<file path="src/rtl/bus_master_ctrl_if.sv">
// CPU request/response and slave-bus signal bundle for bus_master_ctrl.
// The master modport is the controller's view; the slave modport is the CPU/slave-mux side.
interface bus_master_ctrl_if;
    logic        req_valid;
    logic        req_ready;
    logic [31:0] req_addr;
    logic        req_wr;
    logic [31:0] req_wdata;
    logic        rsp_valid;
    logic [31:0] rsp_rdata;
    logic        rsp_err;
    logic [31:0] bus_addr;
    logic        bus_wr;
    logic [31:0] bus_wdata;
    logic        s0_csn;
    logic        s1_csn;
    logic        s2_csn;
    logic        s3_csn;
    logic        s4_csn;
    logic        s5_csn;
    logic        s6_csn;
    logic        s7_csn;
    logic [31:0] m_rdata;
    logic        m_rdyn;

    modport master (
        input  req_valid, req_addr, req_wr, req_wdata, m_rdata, m_rdyn,
        output req_ready, rsp_valid, rsp_rdata, rsp_err, bus_addr, bus_wr, bus_wdata,
        output s0_csn, s1_csn, s2_csn, s3_csn, s4_csn, s5_csn, s6_csn, s7_csn
    );

    modport slave (
        output req_valid, req_addr, req_wr, req_wdata, m_rdata, m_rdyn,
        input  req_ready, rsp_valid, rsp_rdata, rsp_err, bus_addr, bus_wr, bus_wdata,
        input  s0_csn, s1_csn, s2_csn, s3_csn, s4_csn, s5_csn, s6_csn, s7_csn
    );
endinterface

</file>
<file path="src/rtl/bus_master_ctrl.sv">
// Single-outstanding bus master: decodes a CPU request onto one of eight active-low chip
// selects, waits for the muxed ready (or a timeout) and returns a one-cycle response.
module bus_master_ctrl #(
    parameter int unsigned SEL_LSB = 28,
    parameter int unsigned TIMEOUT = 256,
    parameter int unsigned CNT_W   = 9
) (
    input  logic               clk,
    input  logic               rst,
    bus_master_ctrl_if.master  bus
);
    localparam int unsigned ADDR_W  = 32;
    localparam int unsigned DATA_W  = 32;
    localparam int unsigned NUM_SLV = 8;
    localparam int unsigned SEL_W   = 3;
    localparam logic [CNT_W-1:0] TO_LAST = CNT_W'((TIMEOUT == 0) ? 0 : TIMEOUT - 1);

    typedef enum logic [1:0] {
        ST_IDLE   = 2'd0,
        ST_ACCESS = 2'd1,
        ST_RESP   = 2'd2
    } state_t;

    state_t               r_state;
    logic [NUM_SLV-1:0]   r_csn;
    logic                 r_req_ready;
    logic                 r_rsp_valid;
    logic                 r_rsp_err;
    logic [DATA_W-1:0]    r_rsp_rdata;
    logic [ADDR_W-1:0]    r_bus_addr;
    logic                 r_bus_wr;
    logic [DATA_W-1:0]    r_bus_wdata;
    logic [CNT_W-1:0]     r_cnt;

    logic [SEL_W-1:0]     w_sel;
    logic                 w_timeout;

    assign w_sel     = bus.req_addr[SEL_LSB +: SEL_W];
    assign w_timeout = (TIMEOUT != 0) && (r_cnt == TO_LAST);

    // Controller FSM; every output is a register so chip selects cannot glitch.
    always_ff @(posedge clk or posedge rst) begin
        if (rst) begin
            r_state     <= ST_IDLE;
            r_csn       <= '1;
            r_req_ready <= 1'b1;
            r_rsp_valid <= 1'b0;
            r_rsp_err   <= 1'b0;
            r_rsp_rdata <= '0;
            r_bus_addr  <= '0;
            r_bus_wr    <= 1'b0;
            r_bus_wdata <= '0;
            r_cnt       <= '0;
        end else begin
            unique case (r_state)
                ST_IDLE: begin
                    if (bus.req_valid) begin
                        r_bus_addr  <= bus.req_addr;
                        r_bus_wr    <= bus.req_wr;
                        r_bus_wdata <= bus.req_wdata;
                        r_req_ready <= 1'b0;
                        // Upper half of the address space has no slave behind it.
                        if (bus.req_addr[ADDR_W-1]) begin
                            r_state     <= ST_RESP;
                            r_rsp_valid <= 1'b1;
                            r_rsp_err   <= 1'b1;
                            r_rsp_rdata <= '0;
                        end else begin
                            r_state <= ST_ACCESS;
                            r_csn   <= ~(NUM_SLV'(1) << w_sel);
                        end
                    end
                end
                ST_ACCESS: begin
                    r_cnt <= r_cnt + CNT_W'(1);
                    // Slave ready takes priority over a timeout in the same cycle.
                    if (!bus.m_rdyn) begin
                        r_state     <= ST_RESP;
                        r_csn       <= '1;
                        r_rsp_valid <= 1'b1;
                        r_rsp_err   <= 1'b0;
                        r_rsp_rdata <= r_bus_wr ? '0 : bus.m_rdata;
                    end else if (w_timeout) begin
                        r_state     <= ST_RESP;
                        r_csn       <= '1;
                        r_rsp_valid <= 1'b1;
                        r_rsp_err   <= 1'b1;
                        r_rsp_rdata <= '0;
                    end
                end
                ST_RESP: begin
                    r_state     <= ST_IDLE;
                    r_rsp_valid <= 1'b0;
                    r_req_ready <= 1'b1;
                    r_cnt       <= '0;
                end
                default: begin
                    r_state     <= ST_IDLE;
                    r_csn       <= '1;
                    r_rsp_valid <= 1'b0;
                    r_req_ready <= 1'b1;
                    r_cnt       <= '0;
                end
            endcase
        end
    end

    assign bus.req_ready = r_req_ready;
    assign bus.rsp_valid = r_rsp_valid;
    assign bus.rsp_err   = r_rsp_err;
    assign bus.rsp_rdata = r_rsp_rdata;
    assign bus.bus_addr  = r_bus_addr;
    assign bus.bus_wr    = r_bus_wr;
    assign bus.bus_wdata = r_bus_wdata;
    assign bus.s0_csn    = r_csn[0];
    assign bus.s1_csn    = r_csn[1];
    assign bus.s2_csn    = r_csn[2];
    assign bus.s3_csn    = r_csn[3];
    assign bus.s4_csn    = r_csn[4];
    assign bus.s5_csn    = r_csn[5];
    assign bus.s6_csn    = r_csn[6];
    assign bus.s7_csn    = r_csn[7];
endmodule

</file>
<file path="src/flat_wrapper.sv">
// flat-port wrapper written by rule: the top's interface ports become plain ports
module bus_master_ctrl_flat 
#(
    parameter int unsigned SEL_LSB = 28,
    parameter int unsigned TIMEOUT = 256,
    parameter int unsigned CNT_W   = 9
)
  (clk, rst, bus_req_valid, bus_req_addr, bus_req_wr, bus_req_wdata, bus_m_rdata, bus_m_rdyn, bus_req_ready, bus_rsp_valid, bus_rsp_rdata, bus_rsp_err, bus_bus_addr, bus_bus_wr, bus_bus_wdata, bus_s0_csn, bus_s1_csn, bus_s2_csn, bus_s3_csn, bus_s4_csn, bus_s5_csn, bus_s6_csn, bus_s7_csn);
  bus_master_ctrl_if bus_i ();
  input  logic clk;
  input  logic rst;
  input wire logic [$bits(bus_i.req_valid)-1:0] bus_req_valid;
  input wire logic [$bits(bus_i.req_addr)-1:0] bus_req_addr;
  input wire logic [$bits(bus_i.req_wr)-1:0] bus_req_wr;
  input wire logic [$bits(bus_i.req_wdata)-1:0] bus_req_wdata;
  input wire logic [$bits(bus_i.m_rdata)-1:0] bus_m_rdata;
  input wire logic [$bits(bus_i.m_rdyn)-1:0] bus_m_rdyn;
  output wire logic [$bits(bus_i.req_ready)-1:0] bus_req_ready;
  output wire logic [$bits(bus_i.rsp_valid)-1:0] bus_rsp_valid;
  output wire logic [$bits(bus_i.rsp_rdata)-1:0] bus_rsp_rdata;
  output wire logic [$bits(bus_i.rsp_err)-1:0] bus_rsp_err;
  output wire logic [$bits(bus_i.bus_addr)-1:0] bus_bus_addr;
  output wire logic [$bits(bus_i.bus_wr)-1:0] bus_bus_wr;
  output wire logic [$bits(bus_i.bus_wdata)-1:0] bus_bus_wdata;
  output wire logic [$bits(bus_i.s0_csn)-1:0] bus_s0_csn;
  output wire logic [$bits(bus_i.s1_csn)-1:0] bus_s1_csn;
  output wire logic [$bits(bus_i.s2_csn)-1:0] bus_s2_csn;
  output wire logic [$bits(bus_i.s3_csn)-1:0] bus_s3_csn;
  output wire logic [$bits(bus_i.s4_csn)-1:0] bus_s4_csn;
  output wire logic [$bits(bus_i.s5_csn)-1:0] bus_s5_csn;
  output wire logic [$bits(bus_i.s6_csn)-1:0] bus_s6_csn;
  output wire logic [$bits(bus_i.s7_csn)-1:0] bus_s7_csn;
  assign bus_i.req_valid = bus_req_valid;
  assign bus_i.req_addr = bus_req_addr;
  assign bus_i.req_wr = bus_req_wr;
  assign bus_i.req_wdata = bus_req_wdata;
  assign bus_i.m_rdata = bus_m_rdata;
  assign bus_i.m_rdyn = bus_m_rdyn;
  assign bus_req_ready = bus_i.req_ready;
  assign bus_rsp_valid = bus_i.rsp_valid;
  assign bus_rsp_rdata = bus_i.rsp_rdata;
  assign bus_rsp_err = bus_i.rsp_err;
  assign bus_bus_addr = bus_i.bus_addr;
  assign bus_bus_wr = bus_i.bus_wr;
  assign bus_bus_wdata = bus_i.bus_wdata;
  assign bus_s0_csn = bus_i.s0_csn;
  assign bus_s1_csn = bus_i.s1_csn;
  assign bus_s2_csn = bus_i.s2_csn;
  assign bus_s3_csn = bus_i.s3_csn;
  assign bus_s4_csn = bus_i.s4_csn;
  assign bus_s5_csn = bus_i.s5_csn;
  assign bus_s6_csn = bus_i.s6_csn;
  assign bus_s7_csn = bus_i.s7_csn;
  bus_master_ctrl #(.SEL_LSB(SEL_LSB), .TIMEOUT(TIMEOUT), .CNT_W(CNT_W)) u_core (.clk(clk), .rst(rst), .bus(bus_i));
endmodule
</file>
<file path="config.mk">
export PLATFORM = ihp-sg13g2
export DESIGN_NAME = bus_master_ctrl_flat
export DESIGN_NICKNAME = d
export VERILOG_FILES = /design/src/rtl/bus_master_ctrl_if.sv /design/src/rtl/bus_master_ctrl.sv /design/src/flat_wrapper.sv
export SDC_FILE = /design/constraint.sdc
export NUM_CORES = 1
export LEC_CHECK = 0
export ABC_AREA = 1
export CAP_MARGIN = 20
export CELL_PAD_IN_SITES_DETAIL_PLACEMENT = 0
export CELL_PAD_IN_SITES_GLOBAL_PLACEMENT = 1
export CORE_MARGIN = 30
export CORE_UTILIZATION = 45
export CTS_CLUSTER_DIAMETER = 200
export DETAILED_ROUTE_END_ITERATION = 8
export DONT_BUFFER_PORTS = 1
export GPL_TIMING_DRIVEN = 1
export PLACE_DENSITY_LB_ADDON = 0.1
export SLEW_MARGIN = 20
export SYNTH_ARGS = -nofsm -noshare
export SYNTH_HDL_FRONTEND = slang
export SYNTH_SLANG_ARGS = --single-unit
</file>
<file path="constraint.sdc">
create_clock -name clk -period 3.58 [get_ports clk]
set_input_delay 0.716 -clock clk [delete_from_list [all_inputs] [get_ports clk]]
set_output_delay 0.716 -clock clk [all_outputs]
set_load 0.005 [all_outputs]
</file>
Word-level counts from Yosys, hierarchy flattened
Index checks and enable logic that the tools add are counted.
{"block": "totals", "input_bits": 101, "ff_bits": 119}
{"block": "classes", "shift": 1, "muxes": 26, "addsub": 1, "eq_ne": 7, "bitwise": 3, "reduce_logical": 8}
{"cell": "32-bit 2-to-1 mux", "count": 5}
{"cell": "32-bit one-hot mux with 2 select lines", "count": 1}
{"cell": "8-bit 2-to-1 mux", "count": 4}
{"cell": "8-bit one-hot mux with 3 select lines", "count": 1}
{"cell": "9-bit one-hot mux with 2 select lines", "count": 1}
{"cell": "9-bit by 1-bit adder with 9-bit output, second input constant", "count": 1}
{"cell": "9-bit by 8-bit == test with 1-bit output, second input constant", "count": 1}
{"cell": "2-bit 2-to-1 mux", "count": 4}
{"cell": "8-bit inverter", "count": 1}
{"cell": "4-bit AND reduction", "count": 2}
{"cell": "1-bit by 3-bit << shifter with 8-bit output, first input constant", "count": 1}
{"cell": "1-bit 2-to-1 mux", "count": 6}
{"cell": "2-bit inequality test, second input constant", "count": 3}
{"cell": "1-bit one-hot mux with 2 select lines", "count": 3}
{"cell": "2-bit AND reduction", "count": 3}
{"cell": "2-bit one-hot mux with 2 select lines", "count": 1}
{"cell": "3-bit by 2-bit inequality test with 1-bit output, second input constant", "count": 1}
{"cell": "3-bit AND reduction", "count": 1}
{"cell": "2-bit by 1-bit == test with 1-bit output, second input constant", "count": 1}
{"cell": "2-bit == test, second input constant", "count": 1}
{"cell": "2-bit zero test", "count": 1}
{"cell": "1-bit inverter", "count": 2}
{"cell": "2-bit nonzero test", "count": 1}

Logic depth before layout (Yosys ltp)
{"block": "logic_depth", "word_depth": 5, "mapped_depth": 10, "ltp_nobuf": 9}

Worst setup path before layout
No wires, ideal clock.
{"block": "synth_path", "kind": "input to register", "startpoint": "input bus_m_rdyn", "endpoint": "register u_core.r_rsp_rdata[10], in the netlist u_core.bus.rsp_rdata[10]", "setup_slack_ns": 2.260, "stages": 7, "setup_time_ns": 0.128, "arrival_time_ns": 1.192, "path_buffers": 2, "cell_sequence": "nor2b_1 nand2_2 nand3_1 buf_8 buf_16 nand2_2 o21ai_1"}
{"block": "synth_via", "elab_chain_cells": 2}
{"element": "from (decl)", "line": "flat_wrapper.sv:17", "text": "input wire logic [$bits(bus_i.m_rdyn)-1:0] bus_m_rdyn;"}
{"element": "3-bit by 2-bit inequality test with 1-bit output (no line) / 32-bit 2-to-1 mux (equally long branches)"}
{"element": "4-bit AND reduction (no line) / 32-bit one-hot mux with 2 select lines (equally long branches)"}
{"element": "to (signal assigned)", "line": "bus_master_ctrl.sv:82", "text": "r_rsp_rdata <= r_bus_wr ? '0 : bus.m_rdata;"}
{"element": "to (decl)", "line": "bus_master_ctrl.sv:29", "text": "logic [DATA_W-1:0] r_rsp_rdata;"}
Several ways; a longest one is shown, not always the timed one.
A chain may end at the register's enable or synchronous reset.

Worst setup path after layout
{"block": "layout_path", "startpoint": "register u_core.r_state[1]", "endpoint": "register u_core.r_rsp_rdata[11], in the netlist u_core.bus.rsp_rdata[11]"}
{"block": "layout_via", "elab_chain_cells": 3}
{"element": "from (decl)", "line": "bus_master_ctrl.sv:24", "text": "state_t r_state;"}
{"element": "from (signal assigned)", "line": "bus_master_ctrl.sv:44", "text": "r_state <= ST_IDLE;"}
{"element": "from (signal assigned)", "line": "bus_master_ctrl.sv:64", "text": "r_state <= ST_RESP;"}
{"element": "from (signal assigned)", "line": "bus_master_ctrl.sv:69", "text": "r_state <= ST_ACCESS;"}
{"element": "2-bit by 1-bit == test with 1-bit output / 2-bit zero test (equally long branches)", "line": "bus_master_ctrl.sv:55", "text": "unique case (r_state)"}
{"element": "3-bit by 2-bit inequality test with 1-bit output (no line), or another cell as far along"}
{"element": "4-bit AND reduction (no line)"}
Several ways; a longest one is shown, not always the timed one.

==> flow_metrics.env <==
export IMPL_yosys_area_top_type="dfrbpq_1"
export IMPL_setup_violations=0
export IMPL_netlist_instances=407
export IMPL_r2r_slack_ps=1910
export IMPL_hp_start="u_core.r_csn[5]"
export IMPL_tightest_slew_ps=403
export IMPL_path_clk_slew_ps=20
export IMPL_synth_yosys_seq_area_share_pct=64.8
export IMPL_cts_tree="built"
export IMPL_die_height_um=201
export IMPL_yosysWarnings=1
export IMPL_grt_max_degree=17
export IMPL_cp_data_required_time_ps=3820
export IMPL_grt_pass1_vias=3290
export IMPL_cts_sinks=119
export IMPL_power_density_nw_per_um2=497
export IMPL_synthToLayoutAreaGrowth_pct=16.5
export IMPL_pin_count=209
export IMPL_portBuffers=0
export IMPL_syn_nets=508
export IMPL_track_usage_pct=6.78
export IMPL_synthTopCellsByArea="dfrbpq_1 (65%), mux2_1 (12%), o21ai_1 (5.0%), nand2_2 (3.7%), inv_1 (3.3%)"
export IMPL_antennaDiodeCount=0
export IMPL_wl_per_cell_um=42.3
export IMPL_worstSetupStartpointType="register"
export IMPL_drive_above_1_share_pct=17.3
export IMPL_finalHoldViolCount=0
export IMPL_fin_nets=580
export IMPL_postSynthAreaPerCell_um2=22.1
export IMPL_drv_fanout=1
export IMPL_hpwl_mm=16.7
export IMPL_die_w_um=201
export IMPL_initial_core_util_pct=45.6
export IMPL_route_metal4_wl_um=55
export IMPL_crit_path_max_fanout=8
export IMPL_coreArea_um2=19700
export IMPL_synth_commonest_cells="dfrbpq_1 (119), mux2_1 (61), inv_1 (55), o21ai_1 (50), nand2_2 (31)"
export IMPL_yosysMostFrequentCell="dfrbpq_1"
export IMPL_clock_path_buffers=3
export IMPL_rsz0062_at_grt="no"
export IMPL_synthFlopType="dfrbpq_1"
export IMPL_fin_crit_ps=1670
export IMPL_wl_metal3_mm=9.34
export IMPL_slew_viol_final=0
export IMPL_rows=37
export IMPL_syn_area_um2=9000
export IMPL_min_path_cells=2
export IMPL_cp_slowest_cell="nand3_1"
export IMPL_tap_cells=0
export IMPL_hp_class="reg2reg"
export IMPL_cts_resized=0
export IMPL_fin_crit_sh_pct=46.6
export IMPL_clock_skew_ps=6.69
export IMPL_peakVddDrop_mv=3.71
export IMPL_cts_setup_buffers=0
export IMPL_dieArea_um2=40600
export IMPL_grt_pass1_wl_mm=28.4
export IMPL_cts_htree_levels=5
export IMPL_r2r_cells=10
export IMPL_hold_buffers=0
export IMPL_ant_nets=0
export IMPL_max_slew_margin_pct=83.9
export IMPL_totalWireLength_mm=20.5
export IMPL_drtPass1Iterations=4
export IMPL_critPathKind="reg2reg"
export IMPL_grt_ovfl_total=0
export IMPL_critical_path_endpoint_type="register"
export IMPL_finalPower_w=0.00521
export IMPL_antenna_found_initial=0
export IMPL_place_area_um2=8930
export IMPL_fmax_mhz=600
export IMPL_worst_endpoint_arrival_ps=1900
export IMPL_violations="max-fanout violations"
export IMPL_rr_startpoint="u_core.r_state[1]"
export IMPL_fin_area_um2=10500
export IMPL_clk_latency_ps=360
export IMPL_drtIter0Drc=118
export IMPL_gp_congestion=0.590
export IMPL_cts_made_buffers=49
export IMPL_drv_cap=0
export IMPL_dr_total_vias=2956
export IMPL_cp_slowest_stage_delay_ps=350
export IMPL_synth_top_area_share_pct=64.8
export IMPL_status="complete, but fails checks"
export IMPL_drc=0
export IMPL_holdPathEnd="u_core.r_csn[5]"
export IMPL_wl_metal2_mm=11.1
export IMPL_synthDistinctLibCells=22
export IMPL_fin_tns_setup_ps=0
export IMPL_synth_seq_cells=119
export IMPL_p_leak_nw=662
export IMPL_regToRegEndpoint="u_core.bus.rsp_rdata[11]"
export IMPL_viasPerCell=6.08
export IMPL_path_cells="buf_1 > nor2_2 > inv_1 > nor2_1 > nor2_1 > nand3_1 > buf_2 > buf_1 > nand2_2 > o21ai_1"
export IMPL_root_buffer="buf_8"
-- cell usage in the layout, fill, tap and decap left out --
master	Yosys	routed
nand2_2	31	31
nor2_1	11	11
and3_1	2	2
nand2_1	24	24
buf_1	1	40
mux2_1	61	61
nand4_1	9	9
buf_2	5	1
nor2_2	2	2
a21oi_1	4	4
nand3_1	4	4
buf_8	2	33
nor2b_1	3	3
inv_1	55	64
buf_16	3	16
o21ai_1	50	50
nand2b_1	2	2
a22oi_1	1	1
nor3_1	8	8
inv_2	1	1
dfrbpq_1	119	119
-- worst max-delay path by stage --
stage | start | endpoint | cells after the start
2_1_floorplan | rst | u_core.bus.bus_addr[0] | 1
3_3_place_gp | rst | u_core.bus.rsp_rdata[18] | 5
3_5_place_dp | rst | u_core.bus.rsp_rdata[18] | 5
4_1_cts | u_core.r_state[1] | u_core.bus.rsp_rdata[11] | 10
5_1_grt | u_core.r_state[1] | u_core.bus.rsp_rdata[13] | 10
6_report | u_core.r_state[1] | u_core.bus.rsp_rdata[11] | 10
-- logic make-up (layout without fill, tap and decap cells) --
family | Yosys count | in the layout | synth area share, %
and+or+nand+nor | 96 | 96 | 9.90
buffers and inverters | 76 | 155 | 7.48
DFF | 119 | 119 | 64.8
AOI/OAI and AO/OA | 55 | 55 | 5.56
muxes | 61 | 61 | 12.3
-- sequential cells by signal (all words and copies together), names as in the netlist --
| name | count |
|---|---|
| u_core.bus.bus_addr | 32 |
| u_core.bus.bus_wdata | 32 |
| u_core.bus.rsp_rdata | 32 |
| u_core.r_cnt | 9 |
| u_core.r_csn | 8 |
| u_core.r_state | 2 |
| u_core.bus.bus_wr | 1 |
| u_core.bus.req_ready | 1 |
| u_core.bus.rsp_err | 1 |
| u_core.bus.rsp_valid | 1 |
-- layout make-up --
| cell class | count | area [um^2] |
|---|---|---|
| fillers | 1027 | 9250 |
| flip-flops and latches | 119 | 5830 |
| multi-input cells | 212 | 2500 |
| clock buffers | 49 | 1500 |
| inverters | 56 | 307 |
| repair buffers | 41 | 299 |
| clock inverters | 9 | 49.0 |
-- critical path, delay by kind of cell, from the launching register on --
kind,cells,cell delay [ps]
buffers and inverters,4,680
DFF,1,190
AOI/OAI and AO/OA,1,40
and+or+nand+nor,5,620
-- stage by stage --
stage	hold WS (ps)	util (%)	worst slack (ps)	instances
floorplan	267	-	617	407
global placement	279	45.3	1700	428
detailed placement	281	45.3	1660	428
CTS	288	53.1	1860	486
global route	306	53.1	1680	486
finish	283	53.1	1910	486
-- routing by layer --
metal / vias up / global-route usage, % / part of all wire (%)
Metal1: 1591 / - / -
Metal2: 1351 / 16.5 / 54
Metal3: 14 / 11.2 / 45
Metal4: 0 / 0 / 0.27
Metal5: - / 0 / 0
-- where the power goes --
group          internal [W]  switching, W
Combinational      0.000307      0.000273
Sequential          0.00249      0.000302
Clock               0.00133      0.000509
Total               0.00412       0.00108
Note: power is estimated with default switching activity, not from simulation.
